This design was run with a modified .lib file in place of the original IHP SG13G2 PDK's. Gate delays, capacitances and power were changed (see the excerpt below), so these are not the results of the original IHP SG13G2. The PDK's .lef, .gds and wire RC files are unchanged.

$ cat config.mk
export PLATFORM = ihp-sg13g2
export DESIGN_NAME = apb_master
export DESIGN_NICKNAME = d
export VERILOG_FILES = /design/src/rtl/apb_master.sv
export SDC_FILE = /design/constraint.sdc
export NUM_CORES = 1
export LEC_CHECK = 0
export BUFFER_PORTS_ARGS = -buffer_cell sg13g2_buf_2
export CAP_MARGIN = 20
export CORE_AREA = 20 20 139 189
export CTS_CLUSTER_SIZE = 5
export DETAILED_ROUTE_END_ITERATION = 10
export DIE_AREA = 0 0 159 209
export GPL_TIMING_DRIVEN = 0
export LIB_FILES = /design/modified/sg13g2_stdcell_typ_1p20V_25C.lib
export PLACE_DENSITY_LB_ADDON = 0.1
export SYNTH_ARGS = -nofsm -noshare
export SYNTH_HDL_FRONTEND = slang
export SYNTH_SLANG_ARGS = --single-unit
$ cat constraint.sdc
create_clock -name clk -period 1.45 [get_ports clk]
set_input_delay 0.29 -clock clk [delete_from_list [all_inputs] [get_ports clk]]
set_output_delay 0.29 -clock clk [all_outputs]
set_load 0.01 [all_outputs]
$ cat src/rtl/apb_master.sv
// APB4 requester: takes one command at a time, runs SETUP/ACCESS on the bus,
// absorbs wait states with an optional timeout, and returns a registered response.
//   state  | meaning
//   IDLE   | ready for a command, bus idle
//   SETUP  | psel high, penable low, one cycle
//   ACCESS | psel and penable high until pready or timeout
//   RESP   | response held until consumed
module apb_master #(
    parameter int ADDR_WIDTH = 32,
    parameter int DATA_WIDTH = 32,
    parameter int DATA_STRB  = DATA_WIDTH / 8,
    parameter int TIMEOUT    = 16
) (
    input  logic                  clk,
    input  logic                  nrst,
    input  logic                  cmd_valid,
    output logic                  cmd_ready,
    input  logic                  cmd_write,
    input  logic [ADDR_WIDTH-1:0] cmd_addr,
    input  logic [DATA_WIDTH-1:0] cmd_wdata,
    input  logic [DATA_STRB-1:0]  cmd_strb,
    input  logic [2:0]            cmd_prot,
    output logic                  rsp_valid,
    input  logic                  rsp_ready,
    output logic [DATA_WIDTH-1:0] rsp_rdata,
    output logic                  rsp_err,
    output logic                  psel,
    output logic                  penable,
    output logic                  pwrite,
    output logic [ADDR_WIDTH-1:0] paddr,
    output logic [DATA_WIDTH-1:0] pwdata,
    output logic [DATA_STRB-1:0]  pstrb,
    output logic [2:0]            prot,
    input  logic                  pready,
    input  logic                  slverr,
    input  logic [DATA_WIDTH-1:0] prdata
);

    localparam int CW = (TIMEOUT > 0) ? $clog2(TIMEOUT + 1) : 1;
    localparam logic [CW-1:0] TIMEOUT_CNT = CW'(TIMEOUT);

    typedef enum logic [1:0] {IDLE, SETUP, ACCESS, RESP} state_t;

    state_t                state, state_nxt;
    logic [CW-1:0]         wait_cnt, wait_cnt_nxt, wait_inc;
    logic                  cmd_ready_nxt, rsp_valid_nxt, rsp_err_nxt;
    logic [DATA_WIDTH-1:0] rsp_rdata_nxt, pwdata_nxt;
    logic                  psel_nxt, penable_nxt, pwrite_nxt;
    logic [ADDR_WIDTH-1:0] paddr_nxt;
    logic [DATA_STRB-1:0]  pstrb_nxt;
    logic [2:0]            prot_nxt;

    assign wait_inc = wait_cnt + CW'(1);

    always_ff @(posedge clk or negedge nrst) begin
        if (!nrst) begin
            state     <= IDLE;
            wait_cnt  <= '0;
            cmd_ready <= 1'b0;
            rsp_valid <= 1'b0;
            rsp_rdata <= '0;
            rsp_err   <= 1'b0;
            psel      <= 1'b0;
            penable   <= 1'b0;
            pwrite    <= 1'b0;
            paddr     <= '0;
            pwdata    <= '0;
            pstrb     <= '0;
            prot      <= '0;
        end else begin
            state     <= state_nxt;
            wait_cnt  <= wait_cnt_nxt;
            cmd_ready <= cmd_ready_nxt;
            rsp_valid <= rsp_valid_nxt;
            rsp_rdata <= rsp_rdata_nxt;
            rsp_err   <= rsp_err_nxt;
            psel      <= psel_nxt;
            penable   <= penable_nxt;
            pwrite    <= pwrite_nxt;
            paddr     <= paddr_nxt;
            pwdata    <= pwdata_nxt;
            pstrb     <= pstrb_nxt;
            prot      <= prot_nxt;
        end
    end

    always_comb begin
        state_nxt     = state;
        wait_cnt_nxt  = wait_cnt;
        cmd_ready_nxt = cmd_ready;
        rsp_valid_nxt = rsp_valid;
        rsp_rdata_nxt = rsp_rdata;
        rsp_err_nxt   = rsp_err;
        psel_nxt      = psel;
        penable_nxt   = penable;
        pwrite_nxt    = pwrite;
        paddr_nxt     = paddr;
        pwdata_nxt    = pwdata;
        pstrb_nxt     = pstrb;
        prot_nxt      = prot;

        case (state)
            IDLE: begin
                // cmd_ready comes up one cycle after reset release
                cmd_ready_nxt = 1'b1;
                if (cmd_valid && cmd_ready) begin
                    cmd_ready_nxt = 1'b0;
                    psel_nxt      = 1'b1;
                    penable_nxt   = 1'b0;
                    pwrite_nxt    = cmd_write;
                    paddr_nxt     = cmd_addr;
                    pwdata_nxt    = cmd_wdata;
                    pstrb_nxt     = cmd_write ? cmd_strb : '0;
                    prot_nxt      = cmd_prot;
                    wait_cnt_nxt  = '0;
                    state_nxt     = SETUP;
                end
            end
            SETUP: begin
                penable_nxt = 1'b1;
                state_nxt   = ACCESS;
            end
            ACCESS: begin
                if (pready) begin
                    psel_nxt      = 1'b0;
                    penable_nxt   = 1'b0;
                    rsp_valid_nxt = 1'b1;
                    rsp_err_nxt   = slverr;
                    rsp_rdata_nxt = pwrite ? '0 : prdata;
                    state_nxt     = RESP;
                end else if (TIMEOUT != 0 && wait_inc == TIMEOUT_CNT) begin
                    psel_nxt      = 1'b0;
                    penable_nxt   = 1'b0;
                    rsp_valid_nxt = 1'b1;
                    rsp_err_nxt   = 1'b1;
                    rsp_rdata_nxt = '0;
                    state_nxt     = RESP;
                end else begin
                    wait_cnt_nxt = wait_inc;
                end
            end
            RESP: begin
                if (rsp_ready) begin
                    rsp_valid_nxt = 1'b0;
                    cmd_ready_nxt = 1'b1;
                    state_nxt     = IDLE;
                end
            end
            default: state_nxt = IDLE;
        endcase
    end

endmodule

$ cat ihp-sg13g2_excerpts/config.mk
# Some lines of ihp-sg13g2/config.mk
# A value set with ?= is a default, which the design's own settings replace.
export DONT_USE_CELLS += \
sg13g2_lgcp_1 \
sg13g2_sighold \
sg13g2_slgcp_1 \
sg13g2_dfrbp_2
export CORE_MARGIN ?= 17.5
export PLACE_DENSITY ?= 0.65
export MIN_ROUTING_LAYER    ?= Metal2
export MAX_ROUTING_LAYER    ?= Metal5
$ cat ihp-sg13g2_excerpts/tech.lef
# Some lines of ihp-sg13g2/lef/sg13g2_tech.lef
LAYER Metal2
  TYPE ROUTING ;
  DIRECTION VERTICAL ;
  PITCH 0.48 ;
  WIDTH 0.20 ;
END Metal2
LAYER Metal3
  TYPE ROUTING ;
  DIRECTION HORIZONTAL ;
  PITCH 0.42 ;
  WIDTH 0.20 ;
END Metal3
LAYER Metal4
  TYPE ROUTING ;
  DIRECTION VERTICAL ;
  PITCH 0.48 ;
  WIDTH 0.20 ;
END Metal4
LAYER Metal5
  TYPE ROUTING ;
  DIRECTION HORIZONTAL ;
  PITCH 0.42 ;
  WIDTH 0.20 ;
END Metal5
# Some lines of ihp-sg13g2/lef/sg13g2_stdcell.lef
SITE CoreSite
  CLASS CORE ;
  SIZE 0.48 BY 3.78 ;
END CoreSite
$ cat ihp-sg13g2_excerpts/setRC.tcl
# Some lines of ihp-sg13g2/setRC.tcl
# kohm/um and pF/um, for estimates until the routed wires are extracted.
set_layer_rc -layer Metal2 -resistance 2.53519E-03 -capacitance 1.69121E-04
set_layer_rc -layer Metal3 -resistance 1.54329E-03 -capacitance 1.82832E-04
set_layer_rc -layer Metal4 -resistance 6.31424E-04 -capacitance 1.66454E-04
set_layer_rc -layer Metal5 -resistance 6.84051E-04 -capacitance 8.57431E-05
set_wire_rc -signal -resistance 2.07259E-03 -capacitance 1.73072E-04
set_wire_rc -clock -resistance 2.48603E-03 -capacitance 1.44812E-04
$ cat ihp-sg13g2_excerpts/modified/cells.lib
/* modified .lib (not the original values) */
/* Excerpt of the modified library that the flow read. It holds, for a selection of cell families,
   the type with the most instances after synthesis (run 1). Some cells of the worst setup path
   after layout (run 1) are included. Delay tables are given for some arcs of that path, cut to the
   rows and columns near its slews and loads. Of an arc's conditions, only those that set its delay
   on the path are kept. The other tables are samples, cut to their first index points. Everything
   else is left out. */
/* /design/modified/sg13g2_stdcell_typ_1p20V_25C.lib (modified) */
library (sg13g2_stdcell_typ_1p20V_25C) {
  delay_model : table_lookup;
  capacitive_load_unit (1,pf);
  leakage_power_unit : "1pW";
  time_unit : "1ns";
  voltage_unit : "1V";
  nom_voltage : 1.2;
  power_lut_template (POWER_7x7ds1) {
    variable_1 : input_transition_time;
    variable_2 : total_output_net_capacitance;
  }
  lu_table_template (TIMING_DELAY_7x7ds1) {
    variable_1 : input_net_transition;
    variable_2 : total_output_net_capacitance;
  }
  power_lut_template (passive_POWER_7x1ds1) {
    variable_1 : input_transition_time;
  }
  cell (sg13g2_a21o_1) {
    area : 12.7008;
    cell_leakage_power : 129.803;
    pin (X) {
      direction : "output";
      function : "((A1*A2)+B1)";
      timing () {
        related_pin : "A1";
        timing_sense : positive_unate;
        timing_type : combinational;
        cell_rise (TIMING_DELAY_7x7ds1) {
          index_1 ("0.0186, 0.0966");
          index_2 ("0.001, 0.0234");
          values ( \
            "0.0944994, 0.177208", \
            "0.136472, 0.219327" \
          );
        }
      }
      internal_power () {
        related_pin : "B1";
        rise_power (POWER_7x7ds1) {
          index_1 ("0.0186, 0.0966");
          index_2 ("0.001, 0.0234");
          values ( \
            "0.00558849, 0.00596059", \
            "0.00527014, 0.00558593" \
          );
        }
      }
    }
    pin (A1) {
      direction : "input";
      capacitance : 0.00285346;
    }
    pin (A2) {
      direction : "input";
      capacitance : 0.00294771;
    }
    pin (B1) {
      direction : "input";
      capacitance : 0.00276321;
    }
  }
  cell (sg13g2_and2_1) {
    area : 9.072;
    cell_leakage_power : 100.455;
    pin (X) {
      direction : "output";
      function : "(A*B)";
      timing () {
        related_pin : "A";
        timing_sense : positive_unate;
        timing_type : combinational;
        cell_rise (TIMING_DELAY_7x7ds1) {
          index_1 ("0.0186, 0.0966, 0.174");
          index_2 ("0.001, 0.0234");
          values ( \
            "0.0895016, 0.182361", \
            "0.132958, 0.227131", \
            "0.161475, 0.256763" \
          );
        }
      }
    }
    pin (A) {
      direction : "input";
      capacitance : 0.00259341;
    }
    pin (B) {
      direction : "input";
      capacitance : 0.00258684;
    }
  }
  cell (sg13g2_buf_16) {
    area : 45.36;
    pin (X) {
      direction : "output";
      function : "A";
      timing () {
        related_pin : "A";
        timing_sense : positive_unate;
        timing_type : combinational;
        cell_rise (TIMING_DELAY_7x7ds1) {
          index_1 ("0.0186, 0.0966");
          index_2 ("0.001, 0.3744");
          values ( \
            "0.104103, 0.241692", \
            "0.174115, 0.313923" \
          );
        }
      }
    }
    pin (A) {
      direction : "input";
      capacitance : 0.0182434;
    }
  }
  cell (sg13g2_buf_8) {
    area : 23.5872;
    cell_leakage_power : 512.591;
    pin (X) {
      direction : "output";
      function : "A";
      timing () {
        related_pin : "A";
        timing_sense : positive_unate;
        timing_type : combinational;
        cell_rise (TIMING_DELAY_7x7ds1) {
          index_1 ("0.0966, 0.174, 0.3294");
          index_2 ("0.001, 0.1872, 0.312");
          values ( \
            "0.174242, 0.311913, 0.393228", \
            "0.219993, 0.361316, 0.442457", \
            "0.28615, 0.435774, 0.516258" \
          );
        }
      }
    }
    pin (A) {
      direction : "input";
      capacitance : 0.00916538;
    }
  }
  cell (sg13g2_dfrbpq_1) {
    area : 48.9888;
    cell_leakage_power : 224.627;
    pin (Q) {
      direction : "output";
      function : "IQ";
    }
    pin (CLK) {
      direction : "input";
      capacitance : 0.00290816;
      internal_power () {
        rise_power (passive_POWER_7x1ds1) {
          index_1 ("0.0186, 0.0966, 0.174");
          values ( \
            "0.00773276, 0.00746235, 0.00748083" \
          );
        }
      }
    }
    pin (D) {
      direction : "input";
      capacitance : 0.0014906;
    }
    pin (RESET_B) {
      direction : "input";
      capacitance : 0.00534099;
    }
    ff (IQ,IQN) {
      clear : "RESET_B'";
      clocked_on : "CLK";
      next_state : "D";
    }
  }
  cell (sg13g2_dfrbpq_2) {
    area : 50.8032;
    pin (Q) {
      direction : "output";
      function : "IQ";
      timing () {
        related_pin : "CLK";
        timing_sense : non_unate;
        timing_type : rising_edge;
        cell_rise (TIMING_DELAY_7x7ds1) {
          index_1 ("0.0186, 0.0966");
          index_2 ("0.001, 0.0468, 0.078");
          values ( \
            "0.222747, 0.318196, 0.376129", \
            "0.272687, 0.368124, 0.426014" \
          );
        }
      }
    }
    pin (CLK) {
      direction : "input";
      capacitance : 0.00291801;
    }
    pin (D) {
      direction : "input";
      capacitance : 0.00149444;
    }
    pin (RESET_B) {
      direction : "input";
      capacitance : 0.00538726;
    }
    ff (IQ,IQN) {
      clear : "RESET_B'";
      clocked_on : "CLK";
      next_state : "D";
    }
  }
  cell (sg13g2_inv_1) {
    area : 5.4432;
    cell_leakage_power : 27.7214;
    pin (Y) {
      direction : "output";
      function : "!(A)";
      timing () {
        related_pin : "A";
        timing_sense : negative_unate;
        timing_type : combinational;
        cell_rise (TIMING_DELAY_7x7ds1) {
          index_1 ("0.0186, 0.0966");
          index_2 ("0.001, 0.0234, 0.039");
          values ( \
            "0.0370165, 0.152814, 0.230647", \
            "0.0717001, 0.229282, 0.310216" \
          );
        }
      }
    }
    pin (A) {
      direction : "input";
      capacitance : 0.00364166;
    }
  }
  cell (sg13g2_mux2_1) {
    area : 18.144;
    cell_leakage_power : 219.242;
    pin (X) {
      direction : "output";
      function : "(!S*A0)+(S*A1)";
      timing () {
        related_pin : "S";
        timing_sense : negative_unate;
        timing_type : combinational;
        when : "(A0 * !A1)";
        cell_fall (TIMING_DELAY_7x7ds1) {
          index_1 ("0.0186, 0.0966");
          index_2 ("0.001, 0.0234");
          values ( \
            "0.237018, 0.35001", \
            "0.294106, 0.406975" \
          );
        }
      }
      internal_power () {
        related_pin : "S";
        rise_power (POWER_7x7ds1) {
          index_1 ("0.0186, 0.0966");
          index_2 ("0.001, 0.0234, 0.039");
          values ( \
            "0.0107106, 0.0111597, 0.0111921", \
            "0.0106028, 0.0110291, 0.0110981" \
          );
        }
      }
    }
    pin (A0) {
      direction : "input";
      capacitance : 0.00291958;
    }
    pin (A1) {
      direction : "input";
      capacitance : 0.00302884;
    }
    pin (S) {
      direction : "input";
      capacitance : 0.00530283;
    }
  }
  cell (sg13g2_nand2_1) {
    area : 7.2576;
    cell_leakage_power : 62.5591;
    pin (Y) {
      direction : "output";
      function : "!(A*B)";
    }
    pin (A) {
      direction : "input";
      capacitance : 0.00366513;
    }
    pin (B) {
      direction : "input";
      capacitance : 0.00378221;
    }
  }
  cell (sg13g2_nand2_2) {
    area : 10.8864;
    pin (Y) {
      direction : "output";
      function : "!(A*B)";
      timing () {
        related_pin : "A";
        timing_sense : negative_unate;
        timing_type : combinational;
        cell_fall (TIMING_DELAY_7x7ds1) {
          index_1 ("0.0186, 0.0966, 0.174");
          index_2 ("0.001, 0.0468");
          values ( \
            "0.0285918, 0.132342", \
            "0.0501241, 0.174982", \
            "0.0622732, 0.212018" \
          );
        }
      }
    }
    pin (A) {
      direction : "input";
      capacitance : 0.00710136;
    }
    pin (B) {
      direction : "input";
      capacitance : 0.00725568;
    }
  }
  cell (sg13g2_nor3_1) {
    area : 9.072;
    cell_leakage_power : 46.5912;
    pin (Y) {
      direction : "output";
      function : "!(A+B+C)";
    }
    pin (A) {
      direction : "input";
      capacitance : 0.00310131;
    }
    pin (B) {
      direction : "input";
      capacitance : 0.00311293;
    }
    pin (C) {
      direction : "input";
      capacitance : 0.00298572;
    }
  }
  cell (sg13g2_nor3_2) {
    area : 16.3296;
    pin (Y) {
      direction : "output";
      function : "!(A+B+C)";
      timing () {
        related_pin : "C";
        timing_sense : negative_unate;
        timing_type : combinational;
        cell_rise (TIMING_DELAY_7x7ds1) {
          index_1 ("0.0186, 0.0966, 0.174");
          index_2 ("0.001, 0.0468, 0.078");
          values ( \
            "0.0699098, 0.382824, 0.590046", \
            "0.104986, 0.427087, 0.635391", \
            "0.126525, 0.473306, 0.681525" \
          );
        }
      }
    }
    pin (A) {
      direction : "input";
      capacitance : 0.00593248;
    }
    pin (B) {
      direction : "input";
      capacitance : 0.00592435;
    }
    pin (C) {
      direction : "input";
      capacitance : 0.00573901;
    }
  }
  cell (sg13g2_o21ai_1) {
    area : 9.072;
    cell_leakage_power : 56.988;
    pin (Y) {
      direction : "output";
      function : "!((A1+A2)*B1)";
      timing () {
        related_pin : "A1";
        timing_sense : negative_unate;
        timing_type : combinational;
        cell_rise (TIMING_DELAY_7x7ds1) {
          index_1 ("0.0186, 0.0966");
          index_2 ("0.001, 0.0234, 0.039");
          values ( \
            "0.100262, 0.33544, 0.496476", \
            "0.143022, 0.384048, 0.545508" \
          );
        }
      }
    }
    pin (A1) {
      direction : "input";
      capacitance : 0.00313554;
    }
    pin (A2) {
      direction : "input";
      capacitance : 0.00310676;
    }
    pin (B1) {
      direction : "input";
      capacitance : 0.00298496;
    }
  }
  cell (sg13g2_or3_1) {
    area : 12.7008;
    cell_leakage_power : 49.9884;
    pin (X) {
      direction : "output";
      function : "(A+B+C)";
      timing () {
        related_pin : "A";
        timing_sense : positive_unate;
        timing_type : combinational;
        cell_rise (TIMING_DELAY_7x7ds1) {
          index_1 ("0.0186, 0.0966, 0.174");
          index_2 ("0.001, 0.0234");
          values ( \
            "0.1091, 0.223413", \
            "0.178197, 0.293176", \
            "0.225174, 0.341999" \
          );
        }
      }
    }
    pin (A) {
      direction : "input";
      capacitance : 0.00285365;
    }
    pin (B) {
      direction : "input";
      capacitance : 0.00278039;
    }
    pin (C) {
      direction : "input";
      capacitance : 0.00264339;
    }
  }
}
(results with the modified .lib)
== Word level (Yosys, flattened, before mapping) ==
Index checks and enable logic that the tools add are counted.
Storage, ports and cells
  flip-flop bits (word level): 116
  bits of input ports: 110
  output and inout bits: 109
  word-level logic and storage cells: 65
Cells by class
  add/sub/neg operators: 1
  eq/ne operators: 9
  muxes and demuxes: 27
  reduce and logical (&&, ||, !) cells: 15
Operator list (count)
  two-way mux 32 bit: 3
  two-way mux 5 bit: 3
  AND reduction 3 bit: 4
  two-way mux 1 bit: 10
  case mux 5 bit (2 select lines): 1
  two-way mux 2 bit: 4
  inequality test 2 bit (second input constant): 4
  case mux 2 bit (4 select lines): 1
  nonzero test 2 bit: 4
  case mux 1 bit (2 select lines): 3
  AND reduction 2 bit: 3
  adder 5 x 1 -> 5 bit (second input constant): 1
  equality test 5 bit (second input constant): 1
  equality test 2 bit (second input constant): 2
  two-way mux 4 bit: 1
  AND reduction 4 bit: 1
  inequality test 3 bit (second input constant): 1
  case mux 1 bit (3 select lines): 1
  nonzero test 3 bit: 1
  equality test 2 x 1 -> 1 bit (second input constant): 1
  logical NOT 2 bit: 1
  logical AND 1 bit: 1

== Depth between registers and ports, before layout ==
Gate-level depths: netlist (run 1).
  depth after elaboration: 5
  gate-level depth with buffers: 6
  mapped depth without buffers: 4

== Worst setup path after synthesis (run 1) ==
Ideal clock, no wire load.
  kind: reg2reg
  from: register state[0]
  to: register pwrite
  setup time: 173 ps
  data arrival time: 1351 ps
  required time: 1277 ps
  setup slack: -75 ps
  stages on the path, launching flop included: 6
  buffers on the path: 3
  clock period less this slack: 1525 ps
  cell sequence: dfrbpq_1 buf_4 nor3_2 buf_8 buf_8 mux2_1
Between the ends
  longest elaborated chain between the ends: 2
RTL lines
  start, declared: line 44  | state_t state, state_nxt;
  start signal, assigned: line 71  | state <= state_nxt;
  logical NOT 2 bit: line 102  | case (state)
  AND reduction 2 bit (no line)
  end signal, assigned: line 79  | pwrite <= pwrite_nxt;
  end, declared: line 29  | output logic pwrite,
Every way passes these cells.
A chain may end at the register's enable or synchronous reset.

== Worst setup path after layout (run 1) ==
  from: register cmd_ready
  to: register pwdata[29]
Between the ends
  longest elaborated chain between the ends: 2
RTL lines
  start, declared: line 17  | output logic cmd_ready,
  start signal, assigned: line 73  | cmd_ready <= cmd_ready_nxt;
  logical AND 1 bit: line 106  | if (cmd_valid && cmd_ready) begin
  AND reduction 2 bit (no line)
  end signal, assigned: line 81  | pwdata <= pwdata_nxt;
  end, declared: line 31  | output logic [DATA_WIDTH-1:0] pwdata,
Every way passes these cells.

== Use of the excerpt's cells after synthesis (run 1) ==
Instances and area
  dfrbpq_1: count 116, area of all instances 5682.7 um2
  mux2_1: count 71, area of all instances 1288.2 um2
  and2_1: count 36, area of all instances 326.6 um2
  a21o_1: count 34, area of all instances 431.8 um2
  inv_1: count 10, area of all instances 54.4 um2
  o21ai_1: count 8, area of all instances 72.6 um2
  buf_8: count 7, area of all instances 165.1 um2
  nand2_1: count 7, area of all instances 50.8 um2
  nor3_1: count 3, area of all instances 27.2 um2
  nor3_2: count 1, area of all instances 16.3 um2
  or3_1: count 1, area of all instances 12.7 um2
  types not in the excerpt (9): count 34, area of all instances 342.8 um2
  total: count 328, area of all instances 8471.4 um2

== Cell delays on the worst setup path of the routed design (run 1) ==
With extracted wires. A load is pins plus wire; the timer also models wire resistance, so a delay can differ from the table's value at that load.
Launch
  kind: reg2reg
  clock arrival at the launching flip-flop: 0.7843 ns
Arc by arc
  dfrbpq_2: pins CLK -> Q, transitions rise -> rise, input wire delay 0.0000 ns, input slew 0.0476 ns, output load 0.0170 pF, arc delay 0.2747 ns
  nand2_2: pins A -> Y, transitions rise -> fall, input wire delay 0.0002 ns, input slew 0.0629 ns, output load 0.0127 pF, arc delay 0.0704 ns
  nor3_2: pins C -> Y, transitions fall -> rise, input wire delay 0.0001 ns, input slew 0.0565 ns, output load 0.0143 pF, arc delay 0.1792 ns
  buf_8: pins A -> X, transitions rise -> rise, input wire delay 0.0002 ns, input slew 0.1876 ns, output load 0.0572 pF, arc delay 0.2680 ns
  buf_16: pins A -> X, transitions rise -> rise, input wire delay 0.0010 ns, input slew 0.0866 ns, output load 0.1152 pF, arc delay 0.2072 ns
  buf_16: pins A -> X, transitions rise -> rise, input wire delay 0.0012 ns, input slew 0.0803 ns, output load 0.0327 pF, arc delay 0.1712 ns
  buf_16: pins A -> X, transitions rise -> rise, input wire delay 0.0004 ns, input slew 0.0459 ns, output load 0.0617 pF, arc delay 0.1508 ns
  mux2_1: pins S -> X, transitions rise -> fall, input wire delay 0.0002 ns, input slew 0.0548 ns, output load 0.0123 pF, arc delay 0.3206 ns
At the end point
  data arrival time: 2.4298 ns
  required time: 2.0529 ns
  setup slack: -0.3770 ns

(results with the modified .lib)
==> impl_results.md, run 1 <==
- Status: finished with violations
- Failing checks: max-fanout violations, negative setup slack
- CTS H-tree lvls: 5
- DR WL/cell: 33.9 um
- Final setup TNS: -32100 ps
- Tap cells: 0
- Pint: 11.3 mW
- MaxCap Viol Count: 0
- DP HPWL: 15.8 mm
- Startpoint types: flop
- Vias in the first global route: 4962
- Die X: 159 um
- Mapped Area: 8470 um2
- Cell count after synthesis: 328
- CTS root buf: buf_8
- Headroom to the max-slew limit: 80.6%
- Synth warn: 1
- DIE AREA: 33200 um2
- Slew @ Worst Pin: 486 ps
- Port Buffers: 218
- Core ar.: 19700 um2
- F_max: 547 MHz
- Starting Density: 43.0%
- Pre-CTS setup slack: -1840 ps
- Critical path class: reg2reg
- Max-fanout violation count: 1
- Synthesized flop and latch total: 116
- Clock network power share: 27.6%
- Fin. Hold Viols: 0
- Worst-skew pair later-pin latency: 790 ps
- Tcrit/Tclk final: 126%
- Vias/cell: 5.42
- Share of cells above drive strength 1: 48.4%
- Post-synthesis sequential area ratio: 67.1%
- LEAKAGE: 267 nW
- Crit-path max FO: 8
- Layout area overhead: 104%
- CTS Buffer Depth: 3
- Crit path capture type: flop
- CTS tree: built
- Clk slew on worst S/H paths: 50 ps
- Detail Route Metal3 WL: 11.5 mm
- Routed via count: 4802
- Drt drc: 0
- Switching power: 4.37 mW
- Finish-stage setup viols: 221
- Pwr Density: 907 nW/um2
- Fin crit period: 1830 ps
- Layout Nets: 985
- Ant diodes: 0
- 1st-pass router iterations: 4
- Worst Hold Class: in2reg
- Final Skew: 11.1 ps
- Post-synth cell types: 20
- Mapped Nets: 438
- Final worst setup slack: -377 ps
- GRT overflow: 0
- Data required, critical path: 2050 ps
- Num Clock Sinks: 116
- Post-route antenna net violation count: 0
- Max Transition Viols Final: 0
- Fraction of power consumed by sequential logic: 34.4%
- Unrepaired setup endpoints after global routing: yes
- Metal2 Wirelength: 17.7 mm
- Antenna violations before repair: 0
- CP startpoint: cmd_ready
- Sw Ratio: 27.9%
- GP Congestion: 0.593
- Comb pwr share: 38.1%
- Routed wl Metal4: 868 um
- Total clock buffers created by CTS: 49
- DR iter-0 viols: 250
- Die height: 209 um
- Largest net degree at the start of global routing: 17
- Syn Area/Cell: 25.8 um2
- Total track usage: 10.5%
- First-pass GRT wire length: 38.8 mm
- Critical R2R Launch: cmd_ready
- Design area: 17300 um2
- Maximum VDD drop: 12.1 mV
- IO Pins: 219
- Source of the worst hold timing path: pready
- Row count: 44
- Placed Area: 10800 um2
- Worst endpoint data arrival time: 2430 ps
- Final WL: 30.1 mm
==> what timing repair did <==
action / 4_1_cts / 5_1_grt
setup endpoints to repair: 265 / 260
hold buffers: 105 / 1
gates resized for setup: 139 / 136
hold endpoints to repair: 109 / 1
setup buffers: 106 / 39
pin swaps: 33 / 7
==> metal layers <==
layer	vias up	track usage (%)	share of wire (%)
Metal4	0	0	2.9
Metal1	2347	-	-
Metal3	122	14.8	38
Metal5	-	0	0
Metal2	2333	28.9	59
==> cells by family after synthesis <==
logic type             Yosys count  share of synthesized area, %
multiplexers                    71                          15.2
AND/OR/NAND/NOR                 61                          6.49
flip-flops                     116                          67.1
AO/OA/AOI/OAI                   52                          7.07
buffers and inverters           28                          4.16
==> state kept, by name (all words and copies together) (netlist names) <==
register	count
rsp_rdata	32
pstrb	4
rsp_err	1
psel	1
pwrite	1
state	2
paddr	32
rsp_valid	1
cmd_ready	1
penable	1
prot	3
pwdata	32
wait_cnt	5
==> power by group through the flow <==
stage	clock network [mW]	registers [mW]	logic, mW
after CTS	4.25	5.00	4.77
after global routing	4.51	5.48	6.32
after global placement	0	4.93	3.23
final	4.31	5.38	5.96
after detailed placement	0	4.94	3.35
after floorplan	0	5.14	1.58
==> per-stage QoR <==
| stage | hold slack [ps] | instances | utilization (%) | power, mW |
|---|---|---|---|---|
| after floorplan | 366 | 328 | - | 6.72 |
| after global placement | 386 | 546 | 53.5 | 8.16 |
| after detailed placement | 392 | 584 | 54.9 | 8.29 |
| after CTS | -168 | 852 | 81.1 | 14.0 |
| after global routing | 60.4 | 886 | 87.5 | 16.3 |
| final | 75.2 | 886 | 87.5 | 15.7 |
==> area by class of cell <==
class / count / area [um2]
Timing Repair Buffer: 500 / 6800
Sequential cell: 116 / 5860
Multi-Input combinational cell: 184 / 2470
Fill cell: 483 / 2470
Clock buffer: 62 / 1620
Buffer: 14 / 439
Inverter: 10 / 67.1
==> path summary, 6_finish.rpt <==
| path | end | slack, ps | depth (start not counted) |
|---|---|---|---|
| setup / recovery | pwdata[29] | -380 | 7 |
| min in group asynchronous | state[1] | 280 | 2 |
| setup reg to reg | pwdata[29] | -380 | 7 |
| hold reg to reg | rsp_rdata[11] | 430 | 1 |
| hold / removal | wait_cnt[1] | 80 | 4 |
| max in group asynchronous | paddr[25] | 410 | 4 |
==> cells in the mapped netlist <==
cell | count | area (um2)
o21ai_1 | 8 | 72.6
or2_1 | 1 | 9.07
buf_8 | 7 | 165
a21oi_1 | 8 | 72.6
nand3_1 | 5 | 45.4
inv_1 | 10 | 54.4
a21o_1 | 34 | 432
dfrbpq_1 | 116 | 5680
nor2_1 | 3 | 21.8
buf_4 | 6 | 87.1
mux2_1 | 71 | 1290
nor3_2 | 1 | 16.3
and2_1 | 36 | 327
nand2b_1 | 3 | 27.2
nand2_1 | 7 | 50.8
a22oi_1 | 2 | 21.7
buf_2 | 5 | 45.4
nand3b_1 | 1 | 12.7
nor3_1 | 3 | 27.2
or3_1 | 1 | 12.7
==> worst max-delay path, cell delays in order (launching register included) <==
cell and delay (ps):
dfrbpq_2 270, nand2_2 70, nor3_2 180, buf_8 270, buf_16 210, buf_16 170
buf_16 150, mux2_1 320
==> layout by cell type (no fill, tap or decap) <==
| master | instances |
|---|---|
| a21oi_1 | 6 |
| nor2_2 | 2 |
| nand3b_1 | 1 |
| nand2_2 | 1 |
| or2_1 | 1 |
| nor3_1 | 1 |
| inv_1 | 9 |
| mux2_1 | 71 |
| buf_16 | 34 |
| a22oi_1 | 2 |
| nand3_1 | 5 |
| nand2b_1 | 3 |
| nor2_1 | 1 |
| dfrbpq_1 | 21 |
| buf_8 | 130 |
| inv_8 | 1 |
| nor3_2 | 3 |
| buf_2 | 160 |
| dlygate4sd3_1 | 106 |
| dfrbpq_2 | 95 |
| buf_4 | 1 |
| and2_1 | 36 |
| or3_1 | 1 |
| nand2_1 | 6 |
| a21oi_2 | 2 |
| buf_1 | 145 |
| a21o_1 | 34 |
| o21ai_1 | 8 |
Note: power is estimated with default switching activity, not from simulation.
==> inputs of run 2 (changes only) <==
Settings changed: BUFFER_PORTS_ARGS -buffer_cell sg13g2_buf_2 to unset, CORE_AREA 20 20 139 189 to 20 20 126 171, DIE_AREA 0 0 159 209 to 0 0 146 191, DONT_BUFFER_PORTS set to 1.
(results with the modified .lib)
==> impl_results.md, run 2 (synthesis results as in run 1) <==
- Status: finished with violations
- Failing checks: negative hold slack, max-fanout violations, negative setup slack
- Antenna violations before repair: 0 (unchanged)
- CTS H-tree lvls: 5 (unchanged)
- Post-route antenna net violation count: 0 (unchanged)
- Worst-skew pair later-pin latency: 790 ps (about the same)
- DR WL/cell: 39.0 um (+15%)
- Routed via count: 3311 (-31%)
- Unrepaired setup endpoints after global routing: yes
- Most frequent cells in the layout: dlygate4sd3_1 (107), dfrbpq_1 (104), mux2_1 (71), buf_8 (47), and2_1 (36)
- Crit-path max FO: 8 (unchanged)
- Finish-stage setup viols: 111 (-50%)
- GRT overflow: 0 (unchanged)
- Layout Nets: 637 (-35%)
- Share of cells above drive strength 1: 22.5% (-26 points)
- Vias in the first global route: 3583 (-28%)
- Number of fill cells in the layout: 413 (-14%)
- Placed Cells incl. Taps: 345 (-41%)
- Commonest non-fill, non-tap cell in the layout: dlygate4sd3_1
- Tcrit/Tclk final: 127% (+0.60 points)
- Tot Pwr: 12.4 mW (-21%)
- Largest net degree at the start of global routing: 117 (+100)
- Layout Utilization: 83.5% (-4.0 points)
- Worst R2R Setup Slack: -390 ps (about the same)
- Die X: 146 um (-8.2%)
- CTS tree: built
- DP HPWL: 13.1 mm (-17%)
- Die height: 191 um (-8.6%)
- Tap cells: 0 (unchanged)
- CTS root buf: buf_8
- Core ar.: 15600 um2 (-21%)
- Row count: 39 (-11%)
- Slew @ Worst Pin: 330 ps (-156 ps)
- Final setup TNS: -27900 ps (+4190 ps)
- CTS Buffer Depth: 3 (unchanged)
- Worst Hold Class: in2async
- Max-fanout violation count: 1 (unchanged)
- Clk slew on worst S/H paths: 50 ps (about the same)
- Final worst setup slack: -386 ps (-8.77 ps)
- Vias/cell: 6.15 (+14%)
- Headroom to the max-slew limit: 86.8% (+6.2 points)
- 1st-pass router iterations: 4 (unchanged)
- First-pass GRT wire length: 30.4 mm (-22%)
- Final Skew: 15.1 ps (+4.01 ps)
- Fin crit period: 1840 ps (+8.77 ps)
- GP Congestion: 0.583 (-1.7%)
- Top flop regs: paddr (32), pwdata (32), rsp_rdata (32)
- Max Transition Viols Final: 0 (unchanged)
- DIE AREA: 27900 um2 (-16%)
- Crit path capture type: flop
- MaxCap Viol Count: 0 (unchanged)
- Num Clock Sinks: 116 (unchanged)
- Starting Density: 54.4% (+11 points)
- LEAKAGE: 202 nW (-24%)
- Placed Area: 8700 um2 (-20%)
- Drt drc: 0 (unchanged)
- Fin. Hold Viols: 117 (+117)
- Total clock buffers created by CTS: 49 (unchanged)
- Final WL: 21.0 mm (-30%)
- F_max: 545 MHz (-0.48%)
- Startpoint types: flop
- Critical path class: reg2reg
- Pwr Density: 955 nW/um2 (+5.2%)
- Non-Filler Instances: 538 (-39%)
- DR iter-0 viols: 174 (-30%)
- Fin Hold WS: -355 ps (-430 ps)
- Worst endpoint data arrival time: 2440 ps (about the same)
- Pre-CTS setup slack: -1900 ps (-60.7 ps)
- IO Pins: 219 (unchanged)
- Total track usage: 10.1% (-0.44 points)
- Design area: 13000 um2 (-25%)
- Maximum VDD drop: 8.43 mV (-30%)
- Ant diodes: 0 (unchanged)
- Port Buffers: 0 (-100%)
- Layout area overhead: 53.4%
- Data required, critical path: 2050 ps (about the same)
-- run 2: cell types whose count changed in the layout (fill, tap and decap cells not counted), sizes merged --
cell / previous run / this run
buf: 470 / 121
dlygate4sd3: 106 / 107
-- run 2: timing repair --
action / 4_1_cts / 5_1_grt
resized for setup: 82 / 17
setup buffers: 26 / 6
pin swaps: 38 / 5
hold buffers: 101 / 6
endpoints found under the setup margin: 114 / 120
hold endpoints to repair: 231 / 123
-- run 2: worst paths after layout --
path                             start       endpoint  depth (start not counted)
max                          cmd_ready      paddr[13]                          7
min reg2reg                wait_cnt[4]    wait_cnt[4]                          1
max in group asynchronous         nrst      paddr[29]                          0
min in group clk             cmd_valid        penable                          4
min                               nrst  rsp_rdata[10]                          0
max reg2reg                  cmd_ready      paddr[13]                          7
-- run 2: critical path, stage by stage, from the launching register on --
cell and delay [ps]:
dfrbpq_2 300, nand2_2 80, nor3_2 180, buf_8 250, buf_16 200, buf_16 180, buf_16 160, mux2_1 310
-- run 2: final cells by class --
cell class                 count  area (um2)  share of cell area, %
sequential                   116        5700                   43.9
timing repair buffer         151        2630                   20.3
multi-input combinational    184        2470                   19.0
clock buffer                  62        1620                   12.5
buffer                        15         506                   3.90
inverter                      10        59.9                  0.461
-- run 2: per-layer routing --
metal	global-route usage (%)	routed length, um	up-vias
Metal5	0	0	-
Metal4	0	203	0
Metal3	14.8	8910	43
Metal2	27.0	11900	1625
Metal1	-	-	1643
-- run 2: power by group --
part	internal, mW	total [mW]	switching [mW]
registers	4.45	5.55	1.10
clock network	2.89	4.22	1.33
logic	1.79	2.64	0.851
==> inputs of run 3 (changes only) <==
Settings changed: CORE_AREA 20 20 126 171 to 20 20 125 170, CTS_BUF_LIST set to sg13g2_buf_8, DIE_AREA 0 0 146 191 to 0 0 145 190.
(results with the modified .lib)
==> impl_results.md, run 3 (synthesis results as in run 1) <==
- MaxCap Viol Count: 0 (unchanged)
- Placed Area: 8700 um2 (unchanged)
- Pwr Density: 909 nW/um2 (-4.8%)
- Vias in the first global route: 3558 (-0.70%)
- CTS H-tree lvls: 5 (unchanged)
- Commonest non-fill, non-tap cell in the layout: dfrbpq_1
- GRT overflow: 0 (unchanged)
- Vias/cell: 6.21 (+0.89%)
- Fin crit period: 1880 ps (+45.6 ps)
- Slowest-stage cell, CP: dfrbpq_2
- Worst endpoint data arrival time: 2350 ps (-90 ps)
- First-pass GRT wire length: 30.2 mm (-0.64%)
- Failing checks: negative hold slack, max-fanout violations, negative setup slack
- Worst-skew pair later-pin latency: 650 ps (-140 ps)
- GP Congestion: 0.632 (+8.4%)
- Row count: 38 (-2.6%)
- CP peak stage delay: 310 ps (about the same)
- Largest net degree at the start of global routing: 117 (unchanged)
- F_max: 532 MHz (-2.4%)
- Final worst setup slack: -431 ps (-45.6 ps)
- Antenna violations before repair: 0 (unchanged)
- Max-fanout violation count: 1 (unchanged)
- Startpoint types: flop
- Tcrit/Tclk final: 130% (+3.1 points)
- Final setup TNS: -36780 ps (-8880 ps)
- Layout area overhead: 50.0%
- Non-Filler Instances: 536 (-0.37%)
- Clk slew on worst S/H paths: 50 ps (about the same)
- 1st-pass router iterations: 4 (unchanged)
- Tap cells: 0 (unchanged)
- Unrepaired setup endpoints after global routing: yes
- Status: finished with violations
- Layout Utilization: 84.5% (+1.1 points)
- IO Pins: 219 (unchanged)
- Most frequent cells in the layout: dfrbpq_1 (110), dlygate4sd3_1 (108), mux2_1 (71), buf_8 (66), and2_1 (36)
- Fin Hold WS: -212 ps (+143 ps)
- Final WL: 21.9 mm (+4.7%)
- Total track usage: 10.3% (+0.21 points)
- Routed via count: 3328 (+0.51%)
- Num Clock Sinks: 116 (unchanged)
- Pre-CTS setup slack: -1830 ps (+68.8 ps)
- Most common cell on crit path: buf_16
- Slew @ Worst Pin: 251 ps (-78.9 ps)
- Tot Pwr: 11.6 mW (-6.9%)
- Worst R2R Path Depth: 7 (unchanged)
- Top flop regs: paddr (32), pwdata (32), rsp_rdata (32)
- LEAKAGE: 188 nW (-6.9%)
- CTS Buffer Depth: 3 (unchanged)
- Worst Hold Class: in2async
- Max Transition Viols Final: 0 (unchanged)
- Ant diodes: 0 (unchanged)
- Maximum VDD drop: 10.8 mV (+28%)
- Crit path capture type: flop
- Post-route antenna net violation count: 0 (unchanged)
- Core ar.: 15000 um2 (-3.5%)
- CTS tree: built
- Share of cells above drive strength 1: 20.1% (-2.3 points)
- Headroom to the max-slew limit: 90.0% (+3.1 points)
- DR iter-0 viols: 200 (+15%)
- Layout Nets: 636 (-0.16%)
- CTS root buf: buf_8
- Crit-path max FO: 8 (unchanged)
- CP cell instances: nand2_2, nor3_2, buf_8, buf_16, buf_16, buf_16, mux2_1
- Design area: 12700 um2 (-2.2%)
- Data required, critical path: 1910 ps (-140 ps)
- Final Skew: 15.5 ps (+0.399 ps)
- Placed Cells incl. Taps: 345 (unchanged)
- Total clock buffers created by CTS: 49 (unchanged)
- Starting Density: 56.4% (+1.9 points)
- Port Buffers: 0 (unchanged)
- Drt drc: 0 (unchanged)
- DP HPWL: 13.0 mm (-0.64%)
- Die X: 145 um (-0.68%)
- Finish-stage setup viols: 113 (+1.8%)
- Number of fill cells in the layout: 398 (-3.6%)
- Critical path class: reg2reg
- DR WL/cell: 40.9 um (+5.1%)
- DIE AREA: 27600 um2 (-1.2%)
- Die height: 190 um (-0.52%)
- Fin. Hold Viols: 116 (-0.85%)
## run 3: per-layer routing
| metal | vias up | wire [um] | GRT usage (%) |
|---|---|---|---|
| Metal5 | - | 0 | 0 |
| Metal2 | 1658 | 12400 | 27.2 |
| Metal1 | 1632 | - | - |
| Metal4 | 0 | 169 | 0 |
| Metal3 | 38 | 9390 | 15.3 |
## run 3: final timing paths
path                             start  slack [ps]           end
max reg2reg                  cmd_ready        -430     pwdata[3]
min reg2reg                wait_cnt[1]         430   wait_cnt[1]
max                          cmd_ready        -430     pwdata[3]
max in group asynchronous         nrst        1550     paddr[19]
min in group clk                pready         200       rsp_err
min                               nrst        -210  rsp_rdata[8]
## run 3: critical path, delay by kind of cell, from the launching register on
family                 cells  cell delay, ps
buffers and inverters      4             790
DFF                        1             310
muxes                      1             310
and+or+nand+nor            2             300
## run 3: layout make-up
class	instances	area [um2]	share of cell area, %
sequential	116	5690	44.8
timing repair buffer	149	2680	21.1
multi-input combinational	184	2490	19.6
clock buffer	49	1160	9.09
buffer	16	559	4.40
inverter	10	67.1	0.528
clock inverter	12	65.3	0.514
## run 3: power by group
group | total (mW) | switching [mW] | internal (mW)
combinational | 2.73 | 0.895 | 1.84
sequential | 5.54 | 1.10 | 4.44
clock | 3.28 | 1.20 | 2.07
## run 3: repair_timing
item                       4_1_cts  5_1_grt
pin swaps                       37        6
gates resized for setup         76       23
hold buffers                   101        7
setup buffers                   23        5
hold endpoints to repair       229      123
setup endpoints to repair      114      114
